This run uses the IHP SG13G2 PDK with a modified .lib file. The gates' delay, capacitance and power values were changed, so the results differ from those of the original IHP SG13G2. The other PDK files (.lef, .gds, wire RC) are unchanged.

$ cat src/rtl/pid_gain_regfile_if.sv
// rtl/pid_gain_regfile_if.sv - I2C-slave side write/read bus of the PID gain register file
interface pid_gain_regfile_if #(
    parameter int GAIN_W = 6
);
    logic              wr_tgl;
    logic [1:0]        wr_addr;
    logic [GAIN_W-1:0] wr_data;
    logic [1:0]        rd_addr;
    logic [GAIN_W-1:0] read_value;

    modport master (
        output wr_tgl,
        output wr_addr,
        output wr_data,
        output rd_addr,
        input  read_value
    );

    modport slave (
        input  wr_tgl,
        input  wr_addr,
        input  wr_data,
        input  rd_addr,
        output read_value
    );
endinterface

$ cat src/rtl/pid_gain_regfile.sv
// rtl/pid_gain_regfile.sv - CDC write capture, shadow/active PID gains with tick-aligned commit
module pid_gain_regfile #(
    parameter int                GAIN_W  = 6,
    parameter logic [GAIN_W-1:0] KP_INIT = '0,
    parameter logic [GAIN_W-1:0] KI_INIT = '0,
    parameter logic [GAIN_W-1:0] KD_INIT = '0,
    parameter int                ERR_W   = 4
) (
    input  logic                clk,
    input  logic                rst_n,
    pid_gain_regfile_if.slave   bus,
    input  logic                sample_tick,
    input  logic                lock,
    output logic [GAIN_W-1:0]   kp,
    output logic [GAIN_W-1:0]   ki,
    output logic [GAIN_W-1:0]   kd,
    output logic [2:0]          pending,
    output logic                gains_updated,
    output logic [ERR_W-1:0]    err_count
);
    typedef enum logic [1:0] {
        IDLE   = 2'd0,
        ARMED  = 2'd1,
        COMMIT = 2'd2
    } state_t;

    state_t            state_q;
    logic              meta_q;
    logic              sync_q;
    logic              prev_q;
    logic [1:0]        prime_cnt_q;
    logic [GAIN_W-1:0] kp_sh_q, ki_sh_q, kd_sh_q;
    logic [GAIN_W-1:0] kp_q, ki_q, kd_q;
    logic [2:0]        pending_q;
    logic              gains_updated_q;
    logic [ERR_W-1:0]  err_count_q;
    logic [GAIN_W-1:0] read_value_q;

    logic              wr_evt;
    logic [2:0]        wr_sel;
    logic              wr_bad;
    logic [GAIN_W-1:0] read_value_d;

    assign wr_evt = sync_q ^ prev_q;

    always_comb begin
        wr_sel = 3'b000;
        wr_bad = 1'b0;
        if (wr_evt) begin
            case (bus.wr_addr)
                2'd0:    wr_sel = 3'b001;
                2'd1:    wr_sel = 3'b010;
                2'd2:    wr_sel = 3'b100;
                default: wr_bad = 1'b1;
            endcase
        end
    end

    always_comb begin
        read_value_d = '0;
        case (bus.rd_addr)
            2'd0:    read_value_d = kp_sh_q;
            2'd1:    read_value_d = ki_sh_q;
            2'd2:    read_value_d = kd_sh_q;
            default: read_value_d = '0;
        endcase
    end

    always_ff @(posedge clk) begin
        if (!rst_n) begin
            state_q         <= IDLE;
            meta_q          <= 1'b0;
            sync_q          <= 1'b0;
            prev_q          <= 1'b0;
            prime_cnt_q     <= 2'd0;
            kp_sh_q         <= KP_INIT;
            ki_sh_q         <= KI_INIT;
            kd_sh_q         <= KD_INIT;
            kp_q            <= KP_INIT;
            ki_q            <= KI_INIT;
            kd_q            <= KD_INIT;
            pending_q       <= 3'b000;
            gains_updated_q <= 1'b0;
            err_count_q     <= '0;
            read_value_q    <= '0;
        end else begin
            meta_q <= bus.wr_tgl;
            sync_q <= meta_q;
            // While the synchronizer refills after reset, prev tracks the value sync is
            // about to take, so a wr_tgl level held through reset is never seen as a toggle.
            if (prime_cnt_q != 2'd2) begin
                prev_q      <= meta_q;
                prime_cnt_q <= prime_cnt_q + 2'd1;
            end else begin
                prev_q <= sync_q;
            end

            if (wr_sel[0]) kp_sh_q <= bus.wr_data;
            if (wr_sel[1]) ki_sh_q <= bus.wr_data;
            if (wr_sel[2]) kd_sh_q <= bus.wr_data;
            if (wr_bad && (err_count_q != {ERR_W{1'b1}})) err_count_q <= err_count_q + 1'b1;

            read_value_q    <= read_value_d;
            gains_updated_q <= 1'b0;

            case (state_q)
                IDLE: begin
                    pending_q <= pending_q | wr_sel;
                    if (pending_q != 3'b000) state_q <= ARMED;
                end
                ARMED: begin
                    pending_q <= pending_q | wr_sel;
                    if (sample_tick && !lock) state_q <= COMMIT;
                end
                COMMIT: begin
                    // Shadow regs still hold start-of-cycle values here; a write landing now stays pending.
                    if (pending_q[0]) kp_q <= kp_sh_q;
                    if (pending_q[1]) ki_q <= ki_sh_q;
                    if (pending_q[2]) kd_q <= kd_sh_q;
                    pending_q       <= wr_sel;
                    gains_updated_q <= 1'b1;
                    state_q         <= (wr_sel != 3'b000) ? ARMED : IDLE;
                end
                default: state_q <= IDLE;
            endcase
        end
    end

    assign bus.read_value = read_value_q;
    assign kp             = kp_q;
    assign ki             = ki_q;
    assign kd             = kd_q;
    assign pending        = pending_q;
    assign gains_updated  = gains_updated_q;
    assign err_count      = err_count_q;
endmodule
$ cat src/flat_wrapper.sv
// flat-port wrapper written by rule: the top's interface ports become plain ports
module pid_gain_regfile_flat 
#(
    parameter int                GAIN_W  = 6,
    parameter logic [GAIN_W-1:0] KP_INIT = '0,
    parameter logic [GAIN_W-1:0] KI_INIT = '0,
    parameter logic [GAIN_W-1:0] KD_INIT = '0,
    parameter int                ERR_W   = 4
)
  (clk, rst_n, sample_tick, lock, kp, ki, kd, pending, gains_updated, err_count, bus_wr_tgl, bus_wr_addr, bus_wr_data, bus_rd_addr, bus_read_value);
  pid_gain_regfile_if #(.GAIN_W(GAIN_W)) bus_i ();
  input  logic clk;
  input  logic rst_n;
  input  logic sample_tick;
  input  logic lock;
  output logic [GAIN_W-1:0] kp;
  output logic [GAIN_W-1:0] ki;
  output logic [GAIN_W-1:0] kd;
  output logic [2:0] pending;
  output logic gains_updated;
  output logic [ERR_W-1:0] err_count;
  input wire logic [$bits(bus_i.wr_tgl)-1:0] bus_wr_tgl;
  input wire logic [$bits(bus_i.wr_addr)-1:0] bus_wr_addr;
  input wire logic [$bits(bus_i.wr_data)-1:0] bus_wr_data;
  input wire logic [$bits(bus_i.rd_addr)-1:0] bus_rd_addr;
  output wire logic [$bits(bus_i.read_value)-1:0] bus_read_value;
  assign bus_i.wr_tgl = bus_wr_tgl;
  assign bus_i.wr_addr = bus_wr_addr;
  assign bus_i.wr_data = bus_wr_data;
  assign bus_i.rd_addr = bus_rd_addr;
  assign bus_read_value = bus_i.read_value;
  pid_gain_regfile #(.GAIN_W(GAIN_W), .KP_INIT(KP_INIT), .KI_INIT(KI_INIT), .KD_INIT(KD_INIT), .ERR_W(ERR_W)) u_core (.clk(clk), .rst_n(rst_n), .bus(bus_i), .sample_tick(sample_tick), .lock(lock), .kp(kp), .ki(ki), .kd(kd), .pending(pending), .gains_updated(gains_updated), .err_count(err_count));
endmodule
$ cat config.mk
export PLATFORM = ihp-sg13g2
export DESIGN_NAME = pid_gain_regfile_flat
export DESIGN_NICKNAME = d
export VERILOG_FILES = /design/src/rtl/pid_gain_regfile_if.sv /design/src/rtl/pid_gain_regfile.sv /design/src/flat_wrapper.sv
export SDC_FILE = /design/constraint.sdc
export NUM_CORES = 1
export LEC_CHECK = 0
export ABC_CLOCK_PERIOD_IN_PS = 1550
export BUFFER_PORTS_ARGS = -buffer_cell sg13g2_buf_2
export CORE_MARGIN = 22
export CORE_UTILIZATION = 38
export CTS_CLUSTER_DIAMETER = 30
export DETAILED_ROUTE_END_ITERATION = 10
export GPL_TIMING_DRIVEN = 0
export LIB_FILES = /design/modified/sg13g2_stdcell_typ_1p20V_25C.lib
export PLACE_DENSITY = 0.64
export SYNTH_ARGS = -nofsm -noshare
export SYNTH_HDL_FRONTEND = slang
export SYNTH_SLANG_ARGS = --single-unit
$ cat constraint.sdc
create_clock -name clk -period 1.55 [get_ports clk]
set_clock_uncertainty 0.2 [all_clocks]
set_input_delay 0.155 -clock clk [delete_from_list [all_inputs] [get_ports clk]]
set_output_delay 0.155 -clock clk [all_outputs]
set_load 0.005 [all_outputs]
$ cat ihp-sg13g2_excerpts/config.mk
# Some lines of ihp-sg13g2/config.mk
# The design's config.mk overrides what is set with ?=.
export DONT_USE_CELLS += \
sg13g2_lgcp_1 \
sg13g2_sighold \
sg13g2_slgcp_1 \
sg13g2_dfrbp_2
export IO_PLACER_V ?= Metal2
export IO_PLACER_H ?= Metal3
export CORE_MARGIN ?= 17.5
export PLACE_DENSITY ?= 0.65
export MIN_ROUTING_LAYER    ?= Metal2
export MAX_ROUTING_LAYER    ?= Metal5
$ cat ihp-sg13g2_excerpts/tech.lef
# Some lines of ihp-sg13g2/lef/sg13g2_tech.lef
LAYER Metal2
  TYPE ROUTING ;
  DIRECTION VERTICAL ;
  PITCH 0.48 ;
  WIDTH 0.20 ;
END Metal2
LAYER Metal3
  TYPE ROUTING ;
  DIRECTION HORIZONTAL ;
  PITCH 0.42 ;
  WIDTH 0.20 ;
END Metal3
LAYER Metal4
  TYPE ROUTING ;
  DIRECTION VERTICAL ;
  PITCH 0.48 ;
  WIDTH 0.20 ;
END Metal4
LAYER Metal5
  TYPE ROUTING ;
  DIRECTION HORIZONTAL ;
  PITCH 0.42 ;
  WIDTH 0.20 ;
END Metal5
# Some lines of ihp-sg13g2/lef/sg13g2_stdcell.lef
SITE CoreSite
  CLASS CORE ;
  SIZE 0.48 BY 3.78 ;
END CoreSite
$ cat ihp-sg13g2_excerpts/setRC.tcl
# Some lines of ihp-sg13g2/setRC.tcl
# kohm/um and pF/um, for estimates until the routed wires are extracted.
set_layer_rc -layer Metal2 -resistance 2.53519E-03 -capacitance 1.69121E-04
set_layer_rc -layer Metal3 -resistance 1.54329E-03 -capacitance 1.82832E-04
set_layer_rc -layer Metal4 -resistance 6.31424E-04 -capacitance 1.66454E-04
set_layer_rc -layer Metal5 -resistance 6.84051E-04 -capacitance 8.57431E-05
set_wire_rc -signal -resistance 2.07259E-03 -capacitance 1.73072E-04
set_wire_rc -clock -resistance 2.48603E-03 -capacitance 1.44812E-04
$ cat ihp-sg13g2_excerpts/modified/cells.lib
/* modified .lib (not the original values) */
/* An excerpt, not the whole library; the values are the modified ones that the flow read. Cells:
   for some kinds of gate, the type with the most instances after synthesis of run 1. Some cells of
   the worst setup path after layout of run 1 are included. Some of that path's arcs have their
   delay table, with only the index points near the path's slews and loads. Further tables are
   examples, with their first few index points only. Everything else is left out. */
/* /design/modified/sg13g2_stdcell_typ_1p20V_25C.lib (modified) */
library (sg13g2_stdcell_typ_1p20V_25C) {
  delay_model : table_lookup;
  capacitive_load_unit (1,pf);
  leakage_power_unit : "1pW";
  time_unit : "1ns";
  voltage_unit : "1V";
  input_threshold_pct_fall : 50;
  input_threshold_pct_rise : 50;
  nom_voltage : 1.2;
  output_threshold_pct_fall : 50;
  output_threshold_pct_rise : 50;
  slew_lower_threshold_pct_fall : 20;
  slew_lower_threshold_pct_rise : 20;
  slew_upper_threshold_pct_fall : 80;
  slew_upper_threshold_pct_rise : 80;
  power_lut_template (POWER_7x7ds1) {
    variable_1 : input_transition_time;
    variable_2 : total_output_net_capacitance;
  }
  lu_table_template (TIMING_DELAY_7x7ds1) {
    variable_1 : input_net_transition;
    variable_2 : total_output_net_capacitance;
  }
  power_lut_template (passive_POWER_7x1ds1) {
    variable_1 : input_transition_time;
  }
  cell (sg13g2_a21oi_1) {
    area : 9.072;
    cell_leakage_power : 50.3699;
    pin (Y) {
      direction : "output";
      function : "!((A1*A2)+B1)";
      timing () {
        related_pin : "A1";
        timing_sense : negative_unate;
        timing_type : combinational;
        cell_rise (TIMING_DELAY_7x7ds1) {
          index_1 ("0.0186, 0.0966");
          index_2 ("0.001, 0.0234, 0.039");
          values ( \
            "0.0351826, 0.134027, 0.201552", \
            "0.0544859, 0.158371, 0.226214" \
          );
        }
      }
    }
    pin (A1) {
      direction : "input";
      capacitance : 0.00322489;
    }
    pin (A2) {
      direction : "input";
      capacitance : 0.00326295;
    }
    pin (B1) {
      direction : "input";
      capacitance : 0.00307977;
    }
  }
  cell (sg13g2_and2_1) {
    area : 9.072;
    cell_leakage_power : 83.9421;
    pin (X) {
      direction : "output";
      function : "(A*B)";
      timing () {
        related_pin : "A";
        timing_sense : positive_unate;
        timing_type : combinational;
        cell_rise (TIMING_DELAY_7x7ds1) {
          index_1 ("0.0186, 0.0966, 0.174");
          index_2 ("0.001, 0.0234");
          values ( \
            "0.0669605, 0.136433", \
            "0.0994721, 0.169927", \
            "0.120807, 0.192097" \
          );
        }
      }
    }
    pin (A) {
      direction : "input";
      capacitance : 0.00282224;
    }
    pin (B) {
      direction : "input";
      capacitance : 0.00281509;
    }
  }
  cell (sg13g2_buf_1) {
    area : 7.2576;
    cell_leakage_power : 68.3965;
    pin (X) {
      direction : "output";
      function : "A";
      timing () {
        related_pin : "A";
        timing_sense : positive_unate;
        timing_type : combinational;
        cell_rise (TIMING_DELAY_7x7ds1) {
          index_1 ("0.0966, 0.174");
          index_2 ("0.039, 0.0648");
          values ( \
            "0.208305, 0.285865", \
            "0.23149, 0.309181" \
          );
        }
      }
    }
    pin (A) {
      direction : "input";
      capacitance : 0.00341772;
    }
  }
  cell (sg13g2_buf_2) {
    area : 9.072;
    pin (X) {
      direction : "output";
      function : "A";
      timing () {
        related_pin : "A";
        timing_sense : positive_unate;
        timing_type : combinational;
        cell_rise (TIMING_DELAY_7x7ds1) {
          index_1 ("0.174, 0.3294");
          index_2 ("0.001, 0.0468, 0.078");
          values ( \
            "0.127152, 0.205663, 0.25295", \
            "0.165015, 0.248094, 0.294611" \
          );
        }
      }
    }
    pin (A) {
      direction : "input";
      capacitance : 0.00395508;
    }
  }
  cell (sg13g2_dfrbpq_1) {
    area : 48.9888;
    cell_leakage_power : 255.258;
    pin (Q) {
      direction : "output";
      function : "IQ";
      timing () {
        related_pin : "CLK";
        timing_sense : non_unate;
        timing_type : rising_edge;
        cell_rise (TIMING_DELAY_7x7ds1) {
          index_1 ("0.0186, 0.0966");
          index_2 ("0.001, 0.0234");
          values ( \
            "0.217274, 0.307963", \
            "0.269497, 0.360986" \
          );
        }
      }
    }
    pin (CLK) {
      direction : "input";
      capacitance : 0.00426531;
      internal_power () {
        rise_power (passive_POWER_7x1ds1) {
          index_1 ("0.0186, 0.0966, 0.174");
          values ( \
            "0.00905838, 0.00874161, 0.00876326" \
          );
        }
      }
    }
    pin (D) {
      direction : "input";
      capacitance : 0.00218621;
    }
    pin (RESET_B) {
      direction : "input";
      capacitance : 0.00783346;
    }
    ff (IQ,IQN) {
      clear : "RESET_B'";
      clocked_on : "CLK";
      next_state : "D";
    }
  }
  cell (sg13g2_inv_1) {
    area : 5.4432;
    cell_leakage_power : 48.5125;
    pin (Y) {
      direction : "output";
      function : "!(A)";
      timing () {
        related_pin : "A";
        timing_sense : negative_unate;
        timing_type : combinational;
        cell_rise (TIMING_DELAY_7x7ds1) {
          index_1 ("0.0186, 0.0966");
          index_2 ("0.001, 0.0234");
          values ( \
            "0.0166574, 0.0687665", \
            "0.0322651, 0.103177" \
          );
        }
      }
    }
    pin (A) {
      direction : "input";
      capacitance : 0.00324022;
    }
  }
  cell (sg13g2_mux2_1) {
    area : 18.144;
    cell_leakage_power : 172.437;
    pin (X) {
      direction : "output";
      function : "(!S*A0)+(S*A1)";
      timing () {
        related_pin : "A0";
        timing_sense : positive_unate;
        timing_type : combinational;
        cell_rise (TIMING_DELAY_7x7ds1) {
          index_1 ("0.0186, 0.0966");
          index_2 ("0.001, 0.0234");
          values ( \
            "0.080873, 0.153164", \
            "0.117227, 0.189858" \
          );
        }
      }
      internal_power () {
        related_pin : "S";
        rise_power (POWER_7x7ds1) {
          index_1 ("0.0186, 0.0966");
          index_2 ("0.001, 0.0234");
          values ( \
            "0.00726142, 0.0075659", \
            "0.00718834, 0.00747738" \
          );
        }
      }
    }
    pin (A0) {
      direction : "input";
      capacitance : 0.00314202;
    }
    pin (A1) {
      direction : "input";
      capacitance : 0.00325961;
    }
    pin (S) {
      direction : "input";
      capacitance : 0.00570685;
    }
  }
  cell (sg13g2_nand2_1) {
    area : 7.2576;
    cell_leakage_power : 32.4982;
    pin (Y) {
      direction : "output";
      function : "!(A*B)";
      timing () {
        related_pin : "A";
        timing_sense : negative_unate;
        timing_type : combinational;
        cell_rise (TIMING_DELAY_7x7ds1) {
          index_1 ("0.0186, 0.0966");
          index_2 ("0.001, 0.0234");
          values ( \
            "0.0220365, 0.0842545", \
            "0.0423944, 0.125628" \
          );
        }
      }
      internal_power () {
        related_pin : "B";
        rise_power (POWER_7x7ds1) {
          index_1 ("0.0186, 0.0966, 0.174");
          index_2 ("0.001, 0.0234");
          values ( \
            "0.00140025, 0.00150616", \
            "0.00129074, 0.00140844", \
            "0.00137425, 0.00136417" \
          );
        }
      }
    }
    pin (A) {
      direction : "input";
      capacitance : 0.00343426;
    }
    pin (B) {
      direction : "input";
      capacitance : 0.00354396;
    }
  }
  cell (sg13g2_nor2_1) {
    area : 7.2576;
    cell_leakage_power : 60.5342;
    pin (Y) {
      direction : "output";
      function : "!(A+B)";
      timing () {
        related_pin : "A";
        timing_sense : negative_unate;
        timing_type : combinational;
        cell_rise (TIMING_DELAY_7x7ds1) {
          index_1 ("0.0186, 0.0966");
          index_2 ("0.001, 0.0234, 0.039");
          values ( \
            "0.0398505, 0.164271, 0.249561", \
            "0.0623301, 0.193838, 0.279415" \
          );
        }
      }
    }
    pin (A) {
      direction : "input";
      capacitance : 0.00352719;
    }
    pin (B) {
      direction : "input";
      capacitance : 0.00338611;
    }
  }
  cell (sg13g2_o21ai_1) {
    area : 9.072;
    cell_leakage_power : 67.1192;
    pin (Y) {
      direction : "output";
      function : "!((A1+A2)*B1)";
      timing () {
        related_pin : "A1";
        timing_sense : negative_unate;
        timing_type : combinational;
        cell_rise (TIMING_DELAY_7x7ds1) {
          index_1 ("0.0186, 0.0966");
          index_2 ("0.001, 0.0234, 0.039");
          values ( \
            "0.051468, 0.172193, 0.254858", \
            "0.0734182, 0.197145, 0.280027" \
          );
        }
      }
    }
    pin (A1) {
      direction : "input";
      capacitance : 0.00418072;
    }
    pin (A2) {
      direction : "input";
      capacitance : 0.00414234;
    }
    pin (B1) {
      direction : "input";
      capacitance : 0.00397994;
    }
  }
  cell (sg13g2_or4_1) {
    area : 14.5152;
    cell_leakage_power : 60.8134;
    pin (X) {
      direction : "output";
      function : "(A+B+C+D)";
      timing () {
        related_pin : "A";
        timing_sense : positive_unate;
        timing_type : combinational;
        cell_rise (TIMING_DELAY_7x7ds1) {
          index_1 ("0.0186, 0.0966, 0.174");
          index_2 ("0.001, 0.0234, 0.039");
          values ( \
            "0.0776825, 0.15777, 0.208582", \
            "0.127224, 0.207136, 0.257966", \
            "0.161459, 0.24279, 0.293435" \
          );
        }
      }
    }
    pin (A) {
      direction : "input";
      capacitance : 0.00380414;
    }
    pin (B) {
      direction : "input";
      capacitance : 0.00367081;
    }
    pin (C) {
      direction : "input";
      capacitance : 0.00362265;
    }
    pin (D) {
      direction : "input";
      capacitance : 0.00350197;
    }
  }
  cell (sg13g2_tiehi) {
    area : 7.2576;
    cell_leakage_power : 41.2269;
    pin (L_HI) {
      direction : "output";
      function : "1";
    }
  }
  cell (sg13g2_xnor2_1) {
    area : 14.5152;
    cell_leakage_power : 124.651;
    pin (Y) {
      direction : "output";
      function : "!(A^B)";
      timing () {
        related_pin : "A";
        timing_sense : non_unate;
        timing_type : combinational;
        cell_rise (TIMING_DELAY_7x7ds1) {
          index_1 ("0.0186, 0.0966");
          index_2 ("0.001, 0.0234, 0.039");
          values ( \
            "0.0489565, 0.167773, 0.248712", \
            "0.073744, 0.196725, 0.277991" \
          );
        }
      }
    }
    pin (A) {
      direction : "input";
      capacitance : 0.00713967;
    }
    pin (B) {
      direction : "input";
      capacitance : 0.00646215;
    }
  }
}
Results with the modified .lib:
## The excerpt's cells in the synthesized netlist of run 1

Cells by type:

| cell | number | total area (sq um) |
|---|---|---|
| dfrbpq_1 | 57 | 2,792.4 |
| nand2_1 | 30 | 217.7 |
| and2_1 | 24 | 217.7 |
| a21oi_1 | 22 | 199.6 |
| mux2_1 | 19 | 344.7 |
| buf_1 | 9 | 65.3 |
| o21ai_1 | 8 | 72.6 |
| nor2_1 | 8 | 58.1 |
| inv_1 | 8 | 43.5 |
| or4_1 | 1 | 14.5 |
| xnor2_1 | 1 | 14.5 |
| buf_2 | 1 | 9.1 |
| tiehi | 1 | 7.3 |
| other types (13) | 61 | 629.4 |
| all cells | 250 | 4,686.4 |

## Worst setup path after layout of run 1, arc by arc

With extracted wires. A load is pins plus wire; the timer also models wire resistance, so a delay can differ from the table's value at that load.

- Kind: reg-to-output
- Clock arrival at the launching flip-flop: 0.4358 ns

Arc by arc:

| cell | pins | transitions | wire delay to the input (ns) | input slew (ns) | fanout | output load (pF) | arc delay (ns) |
|---|---|---|---|---|---|---|---|
| dfrbpq_1 | CLK to Q | rise to rise | 0.0000 | 0.0394 | 3 | 0.0158 | 0.2912 |
| buf_1 | A to X | rise to rise | 0.0001 | 0.1005 | 8 | 0.0433 | 0.2218 |
| buf_2 | A to X | rise to rise | 0.0012 | 0.1959 | 1 | 0.0106 | 0.1491 |

- Arrival: 1.0993 ns
- Data required time: 1.1950 ns
- Path slack: 0.0957 ns

Results with the modified .lib:
==> results.md, run 1 <==
* Ant diodes at 0
* Pins Over Slew Limit at 0
* Die area at approximately 0.024 sq mm
* Vias at about 2200
* CP Capture Type: output pin
* Die H at around 160 um
* Seq/Total Area, Yosys at 0.5958
* Simple-gate share of the synthesized area at 0.2102
* TritonCTS Buffers at 17
* CORE AREA at ~0.012 sq mm
* Peak VDD IR at 11.38 mV
* Antenna viol nets, final at 0
* Area contributors post-synth: dfrbpq_1 60%, mux2_1 7.4%, nand3_1 5.4%
* Tap cells at 0
* Max_slew headroom at 0.8797
* CTS Buffer Depth at 2
* Mux share of post-synthesis cell area at 0.07356
* Compound-gate portion of the synthesized area at 0.08745
* CP Data Required Time at around 1.2 ns
* Crit Path Max Fanout at 8
* Residual DRC at 0
* Flops & latches, synth at 57
* Synth unique cells at 26
* Synth area leader: dfrbpq_1
* Crit path largest cell delay at slightly below 0.3 ns
* Clock sinks at 57
* Yosys top cell area share at 0.5958
* Synthesized cell area at roughly 0.0047 sq mm
* Grt ovf at 0
* Worst-Skew Late Latency at 0.44 ns
* Share of cells above drive strength 1 at 0.1951
* Clock period minus worst slack at approximately 1.5 ns
* RSZ-0062 raised after global routing: false
* Outcome: complete, but fails checks
* Final hold violations at 0
* Port bufs at 46
* Max cap viols at 0
* Initial DRC count at around 110
* Final nets at 420
* Routability Congestion at roughly 0.49
* Initial Utilization at 0.3856
* First-pass GRT wire length at approximately 15000 um
* DP Worst Slack at -0.05931 ns
* Final cell count without fillers at slightly above 400
* Largest net degree at the start of global routing at 17
* Slowest-stage cell, CP: dfrbpq_1
* # rows at 29
* Clk pin slew, worst setup/hold paths at around 0.040 ns
* Setup Viol. Count Final at 0
* Power per cell area at roughly 470 mW/mm^2
* Max-fanout violation count at 1
* I/O pin count at 47
* Violated checks: max-fanout violations
* Mean post-synth cell area at ~19 sq um
* Yosys Warn Count at 1
* Mapped Cells at between 200 and 300
* Most used DFF post-synth: dfrbpq_1
* Total GRT Usage at 0.05696
* Htree depth at 4
* Vias in the first global route at ~2300
* First-pass iteration count of the detailed router at 4
* Vias per cell at 5.295
* Hold WS at roughly 0.14 ns
* Leakage at about 0.27 uW
* Least-Margin Pin Slew at 0.3017 ns
* CTS tree: done
* Die X at roughly 160 um
* Placed Cells at 366
* Crit path DAT at ~1.1 ns
* CP Class: flop to output pin
* Final WL at 9494 um
* Hold Path Class: primary input to flop
* Area growth syn-to-layout at 36.31%
* Fin util at 0.5256
* Cell breakdown of the critical path: buf_1 -> buf_2
* Root buffer cell: buf_4
* CP Launch Type: flop
* WL per Instance at approximately 23 um
* Initial antenna violation count at 0
* Tcrit/Tclk final at 0.9383
* Main combinational cell family by area after synthesis: simple AND/OR/NAND/NOR gates
* Dpl hpwl at around 7400 um
* Achievable Freq at between 600 and 700 MHz
* Post-route setup slack at around 0.096 ns
* XOR/XNOR Fraction of Synth Area at 0.006195
* Total negative slack at 0 ns
-- synth_stat cells (2+ instances only) --
library cell / number
a21oi_1: 22
a221oi_1: 5
a22oi_1: 6
and2_1: 24
buf_1: 9
dfrbpq_1: 57
inv_1: 8
mux2_1: 19
nand2_1: 30
nand2_2: 2
nand2b_1: 3
nand3_1: 28
nand3b_1: 5
nor2_1: 8
nor2b_1: 3
nor3_1: 4
o21ai_1: 8
-- metrics by stage --
stage / cell area (sq um) / total power, uW
detailed placement: 5612 / 1838
CTS: 6381 / 2994
finish: 6389 / 2973
global placement: 5510 / 1828
global route: 6389 / 3081
floorplan: 5093 / 1785
-- critical path, delay by kind of cell, from the launching register on --
family,cells,cell delay [ns]
DFF,1,0.29
buffers and inverters,2,0.37
-- power breakdown --
group / internal (uW) / switching (uW) / total [uW]
clock network: 545 / 586 / 1130
logic: 59.1 / 107 / 166
registers: 1660 / 16.9 / 1680
total: 2260 / 710 / 2970
-- layout by cell type, fill, tap and decap left out, types with 2 or more instances in the layout --
cell and count:
a21oi_1 22, a221oi_1 5, a22oi_1 6, and2_1 24, buf_1 20, buf_2 59
buf_8 16, dfrbpq_1 57, dlygate4sd3_1 18, inv_1 8, mux2_1 19, nand2_1 30
nand2_2 2, nand2b_1 3, nand3_1 28, nand3b_1 5, nor2_1 8, nor2b_1 2
nor2b_2 2, nor3_1 4, o21ai_1 8, tiehi 57
-- final timing paths --
check	end	startpoint	slack, ns	cells after the start
worst min register to register	u_core.sync_q	u_core.meta_q	0.17	1
worst max-delay path	pending[1]	u_core.pending[1]	0.1	2
worst max register to register	u_core.ki[1]	u_core.state_q[1]	0.11	5
worst min-delay path	u_core.state_q[1]	lock	0.14	4
-- registers in the layout (all words and copies together) (netlist names) --
| register | cells |
|---|---|
| u_core.bus.read_value | 6 |
| u_core.state_q | 2 |
| u_core.sync_q | 1 |
| u_core.ki_sh_q | 6 |
| u_core.kp | 6 |
| u_core.kd | 6 |
| u_core.prime_cnt_q | 2 |
| u_core.pending | 3 |
| u_core.kp_sh_q | 6 |
| u_core.err_count | 4 |
| u_core.ki | 6 |
| u_core.kd_sh_q | 6 |
| u_core.meta_q | 1 |
| u_core.gains_updated | 1 |
| u_core.prev_q | 1 |
-- cell type report --
type | instances | area (sq um)
fill | 704 | 5766
sequential | 57 | 2792
multi-input combinational | 174 | 1773
timing repair buffer | 80 | 836.4
clock buffer | 24 | 455.4
tie | 57 | 413.7
buffer | 10 | 74.39
inverter | 8 | 43.55
-- repair_timing --
action                                 CTS  global route
gates resized for setup                  1             4
setup endpoints to repair               21            16
setup buffers                            2             0
pin swaps                                1             0
endpoints found under the hold margin   38             0
hold buffers                            18             0
-- metal layers --
layer   GRT usage  wire (um)
Metal5          0          0
Metal2     0.1412       5082
Metal4          0         97
Metal3    0.09239       4314
-- cell families (layout without fill, tap and decap cells) --
family                    after synthesis  in the layout
other                                   1             57
muxes                                  19             19
AOI/OAI and AO/OA                      41             41
and+or+nand+nor                       112            112
xor gates and xnor gates                2              2
DFF                                    57             57
buffers and inverters                  18            122
(Power assumes the default switching activity.)
==> inputs of run 2 (changes only) <==
--- a/config.mk
+++ b/config.mk
@@ -13,7 +13,6 @@
 export DETAILED_ROUTE_END_ITERATION = 10
 export GPL_TIMING_DRIVEN = 0
 export LIB_FILES = /design/modified/sg13g2_stdcell_typ_1p20V_25C.lib
-export PLACE_DENSITY = 0.64
 export SYNTH_ARGS = -nofsm -noshare
 export SYNTH_HDL_FRONTEND = slang
 export SYNTH_SLANG_ARGS = --single-unit
Results with the modified .lib:
==> run 2 against run 1 <==
The flow still finishes with violations (max-fanout violations); critical path depth rose by 4; count of clock-buffer cells in the layout is the same; via count up 0.92%; power down 0.23%; combinational power about the same; non-clock buffer count fell by 1; first-iteration DRC count shrank 19%; maximum frequency down 2.2%; clock power about the same; critical path type is now primary input to flop; cell count fell by 0.24%.
==> results.md, run 2 (same netlist as run 1, synthesis figures left out) <==
* Setup Viol. Count Final at 0
* Clock period minus worst slack at ~1.5 ns
* Pins Over Slew Limit at 0
* WL per Instance at 23.67 um
* CP Class: primary input to flop
* Psw at just over 700 uW
* Sw Ratio at 0.2376
* Dpl hpwl at ~7600 um
* Achievable Freq at roughly 670 MHz
* Int Pwr at 2262 uW
* Port bufs at 46
* Initial DRC count at 92
* Final cell count without fillers at between 400 and 500
* Residual DRC at 0
* DP Worst Slack at -0.05710 ns
* Reg2Reg Depth at 5
* Total power at a little under 3000 uW
* First-pass GRT wire length at about 15000 um
* Clock sinks at between 50 and 60
* CORE AREA at 0.01215 sq mm
* Post-route setup slack at about 0.063 ns
* Power per cell area at 465.7 mW/mm^2
* Leakage at 0.2672 uW
* Final hold violations at 0
* CP Capture Type: flop
* Clk pin slew, worst setup/hold paths at ~0.04 ns
* Vias in the first global route at around 2400
* Placed Cells at between 300 and 400
* Ant diodes at 0
* Violated checks: max-fanout violations
* Hold Crit Depth at 4
* Vias per cell at 5.357
* CP Launch Type: primary input
* Total GRT Usage at 0.05821
* Die X at about 160 um
* Hold Path Class: primary input to flop
* Peak VDD IR at about 4.6 mV
* Grt ovf at 0
* CP top delay family: buffers and inverters
* Least-Margin Pin Slew at roughly 0.32 ns
* Commonest cells after routing, fill and taps aside: 57 x buf_2, 57 x tiehi, 56 x dfrbpq_1
* Crit path buf inv count at 3
* Routability Congestion at between 0.4 and 0.5
* CTS Buffer Depth at 2
* Die area at 0.02404 sq mm
* Antenna viol nets, final at 0
* First-pass iteration count of the detailed router at 4
* CTS tree: done
* # rows at 29
* Crit path largest cell delay at roughly 0.44 ns
* Cell breakdown of the critical path: dlygate4sd3_1 -> buf_2 -> nor2b_1 -> dlygate4sd3_1 -> nand2_2 -> mux2_1
* Die H at around 160 um
* Total negative slack at 0 ns
* Clock power frac at 0.379
* Crit path DAT at roughly 1.6 ns
* RSZ-0062 raised after global routing: false
* Area growth syn-to-layout at 35.93%
* Fillers at around 700
* Share of cells above drive strength 1 at 0.1932
* Logic pwr share at 0.056
* Vias at between 2000 and 2500
* Crit Path Max Fanout at 7
* Slowest-stage cell, CP: dlygate4sd3_1
* Tcrit/Tclk final at 0.9591
* Root buffer cell: buf_4
* Initial antenna violation count at 0
* Register-to-register path setup slack at 0.10 ns
* Largest net degree at the start of global routing at 17
* Tap cells at 0
* CP Data Required Time at roughly 1.6 ns
* Outcome: complete, but fails checks
* Max_slew headroom at 0.8742
* Max cap viols at 0
* Sequential power share at 0.565
* I/O pin count at 47
* Most used cell, CP: dlygate4sd3_1
* Max-fanout violation count at 1
* Final nets at approximately 420
* Worst-Skew Late Latency at approximately 0.44 ns
* TritonCTS Buffers at 17
* Initial Utilization at 0.3856
* Htree depth at 4
* Critical path depth at 6
* Final WL at 9680 um
## run 2: cell types whose count changed in the layout (fill, tap and decap cells not counted), sizes merged
cell and delta:
dlygate4sd3 -1
## run 2: tightest hold or removal path, stage by stage
cell and delay (ns):
buf_2 0.06, nand3b_1 0.06, dlygate4sd3_1 0.42, nor3_1 0.04
## run 2: final timing paths
path,endpoint,start
setup / recovery,u_core.ki_sh_q[2],bus_wr_addr[0]
hold / removal,u_core.state_q[1],lock
setup reg to reg,u_core.err_count[1],u_core.sync_q
hold reg to reg,u_core.sync_q,u_core.meta_q
## run 2: layer usage
layer   routed length (um)  vias up  GRT usage  part of all wire
Metal1                   -     1179          -                 -
Metal2                5048      971     0.1426              0.52
Metal3                4377       41    0.09575              0.45
Metal4                 254        0          0             0.026
Metal5                   0        -          0                 0
## run 2: layout make-up
class,instances,area [sq um],share of cell area
flip-flops and latches,57,2794,0.4386
plain buffers,10,74.39,0.01168
repair buffers,79,816.5,0.1282
tie cells,57,413.7,0.06494
clock buffers,24,455.4,0.07149
inverters,8,43.55,0.006836
multi-input cells,174,1773,0.2783
## run 2: per-stage QoR
stage,hold slack (ns),instance area (sq um),utilization
after floorplan,0.06440,5093,-
after global placement,0.1371,5510,0.4534
after detailed placement,0.1391,5612,0.4617
after CTS,0.1152,6365,0.5237
after global routing,0.1142,6370,0.5241
final,0.1399,6370,0.5241
## run 2: power by group through the flow
stage | Clock [uW] | Combinational, uW | Sequential (uW)
detailed placement | 0 | 143 | 1700
floorplan | 0 | 90.8 | 1690
global placement | 0 | 126 | 1700
finish | 1130 | 166 | 1680
global route | 1220 | 183 | 1680
CTS | 1160 | 164 | 1670
## run 2: timing repair
action,4_1_cts,5_1_grt
hold endpoints to repair,38,0
endpoints found under the setup margin,21,13
hold buffers,17,0
setup buffers,2,0
resized for setup,1,3
pin swaps,1,0
==> inputs of run 3 (changes only) <==
--- a/config.mk
+++ b/config.mk
@@ -5,6 +5,7 @@
 export SDC_FILE = /design/constraint.sdc
 export NUM_CORES = 1
 export LEC_CHECK = 0
+export ABC_AREA = 1
 export ABC_CLOCK_PERIOD_IN_PS = 1550
 export BUFFER_PORTS_ARGS = -buffer_cell sg13g2_buf_2
 export CORE_MARGIN = 22
Results with the modified .lib:
==> run 3 against run 2 <==
The flow still finishes with violations (max-fanout violations); routed wire length is 1.2% lower; sequential cell count stayed put; die area is 2.0% higher; power is 0.82% higher; worst hold slack worse by 0.040 ns; synthesized area is 2.7% higher; design area is 1.6% higher; utilization is 0.15 points higher; critical path depth is 1 higher; critical path type is now flop to flop; critical endpoint is now u_core.kd[0].
==> results.md, run 3 <==
* Outcome: complete, but fails checks
* Violated checks: max-fanout violations
* Tcrit/Tclk final at 0.9261
* Mean post-synth cell area at 15.74 sq um
* Commonest cells after routing, fill and taps aside: 71 x a21oi_1, 69 x inv_1, 63 x buf_2
* Clk pin slew, worst setup/hold paths at roughly 0.040 ns
* Vias in the first global route at around 2500
* Area contributors post-synth: dfrbpq_1 58%, a21oi_1 13%, inv_1 7.8%
* CP Class: flop to flop
* Fin util at 0.5256
* # rows at 29
* Psw at between 700 and 800 uW
* Routability Congestion at slightly above 0.5
* CP Data Required Time at 1.62 ns
* Crit Path Max Fanout at 8
* Die area at between 0.02 and 0.025 sq mm
* Seq/Total Area, Yosys at 0.5799
* Clock sinks at between 50 and 60
* Residual DRC at 0
* Final nets at approximately 470
* Crit path largest cell delay at 0.30 ns
* Area growth syn-to-layout at 34.40%
* Cell breakdown of the critical path: inv_1 -> nor2_2 -> nand2_2 -> buf_2 -> buf_1 -> o21ai_1 -> a21oi_1
* Crit path DAT at roughly 1.5 ns
* Max_slew headroom at 0.8871
* Power per cell area at 462.1 mW/mm^2
* First-pass GRT wire length at 15180 um
* Least-Margin Pin Slew at 0.2830 ns
* Total negative slack at 0 ns
* Final WL at 9567 um
* Die X at around 160 um
* Commonest non-fill, non-tap cell in the layout: a21oi_1
* Initial DRC count at between 100 and 150
* Antenna viol nets, final at 0
* Yosys Warn Count at 1
* Clock period minus worst slack at 1.435 ns
* Initial antenna violation count at 0
* TritonCTS Buffers at 17
* Initial Utilization at 0.3911
* DP Worst Slack at approximately 0.0053 ns
* Peak VDD IR at ~5.3 mV
* Vias at 2317
* Pins Over Slew Limit at 0
* Tap cells at 0
* Synthesized cell area at between 0.004 and 0.005 sq mm
* Yosys top cell area share at 0.5799
* WL per Instance at 20.66 um
* CTS tree: done
* First-pass iteration count of the detailed router at 4
* Die H at 156.6 um
* Largest net degree at the start of global routing at 17
* Placed Area at 0.005734 sq mm
* CP Launch Type: flop
* Clock power frac at 0.379
* Final instance area at 0.006472 sq mm
* Flops & latches, synth at 57
* Ant diodes at 0
* RSZ-0062 raised after global routing: false
* Sequential power share at 0.564
* Share of cells above drive strength 1 at 0.1987
* Most used DFF post-synth: dfrbpq_1
* Total GRT Usage at 0.05721
* Count leader, synth: a21oi_1
* Final hold violations at 0
* CTS Buffer Depth at 2
* Dpl hpwl at 7502 um
* Setup Viol. Count Final at 0
* Htree depth at 4
* Leakage at between 0.2 and 0.3 uW
* Post-route setup slack at between 0.1 and 0.15 ns
* Sw Ratio at 0.2434
* Logic pwr share at 0.057
* Slowest-stage cell, CP: dfrbpq_1
* Max-fanout violation count at 1
* Hold WS at 0.09956 ns
* Synth area leader: dfrbpq_1
* Post-synth top cells: 71 x a21oi_1, 69 x inv_1, 57 x dfrbpq_1
* CP Capture Type: flop
* Synth unique cells at 22
* Grt ovf at 0
* Int Pwr at around 2300 uW
* I/O pin count at between 40 and 50
* Mapped Cells at around 310
* Achievable Freq at around 700 MHz
* Root buffer cell: buf_4
* Worst-Skew Late Latency at 0.43 ns
* Port bufs at 46
* Hold Path Class: primary input to flop
* Vias per cell at about 5
* Max cap viols at 0
* CORE AREA at ~0.012 sq mm
==> run 3: kinds of logic (layout without fill, tap and decap cells) <==
logic type | after synthesis | after routing | share of synthesized area
AND/OR/NAND/NOR | 57 | 57 | 0.1014
buffers and inverters | 84 | 185 | 0.1097
other | 1 | 57 | 0.001507
AO/OA/AOI/OAI | 106 | 106 | 0.2046
XOR/XNOR | 1 | 1 | 0.003014
flip-flops | 57 | 57 | 0.5799
==> run 3: area by class of cell <==
cell class | count | area [sq um]
clock buffer | 24 | 455.4
timing repair buffer | 77 | 794.7
tie | 57 | 413.7
multi-input combinational | 164 | 1488
fill | 744 | 5841
inverter | 71 | 390.1
buffer | 13 | 137.9
sequential | 57 | 2792
==> run 3: what timing repair did <==
| action | CTS | global route |
|---|---|---|
| setup buffers | 0 | 2 |
| hold buffers | 16 | 0 |
| resized for setup | 0 | 4 |
| hold endpoints to repair | 36 | 0 |
| endpoints found under the setup margin | 0 | 20 |
==> run 3: stage by stage <==
stage,instances,power [uW]
after detailed placement,421,1857
final,463,2991
after global routing,463,3118
after floorplan,362,1800
after CTS,461,3023
after global placement,408,1847
==> run 3: power by group through the flow <==
stage	combinational (uW)	sequential [uW]	clock, uW
final	170	1690	1130
after global routing	191	1690	1240
after CTS	167	1690	1170
after detailed placement	148	1710	0
after global placement	140	1710	0
after floorplan	98.5	1700	0
==> run 3: path summary, 6_finish.rpt <==
path / start / endpoint / slack, ns / cells after the start
max: u_core.state_q[1] / u_core.kd[0] / 0.11 / 7
min: bus_wr_tgl / u_core.meta_q / 0.1 / 4
max reg2reg: u_core.state_q[1] / u_core.kd[0] / 0.11 / 7
min reg2reg: u_core.kd[5] / u_core.kd[5] / 0.16 / 2
==> run 3: layer usage <==
layer,wire length (um),track usage
Metal2,4884,0.1354
Metal3,4491,0.09740
Metal4,191,0.0003810
Metal5,0,0
==> run 3: critical path: cells and delay by family, from the launching register on <==
kind                   cells  cell delay [ns]
and+or+nand+nor            2             0.27
DFF                        1             0.30
buffers and inverters      3             0.36
AOI/OAI and AO/OA          2             0.15
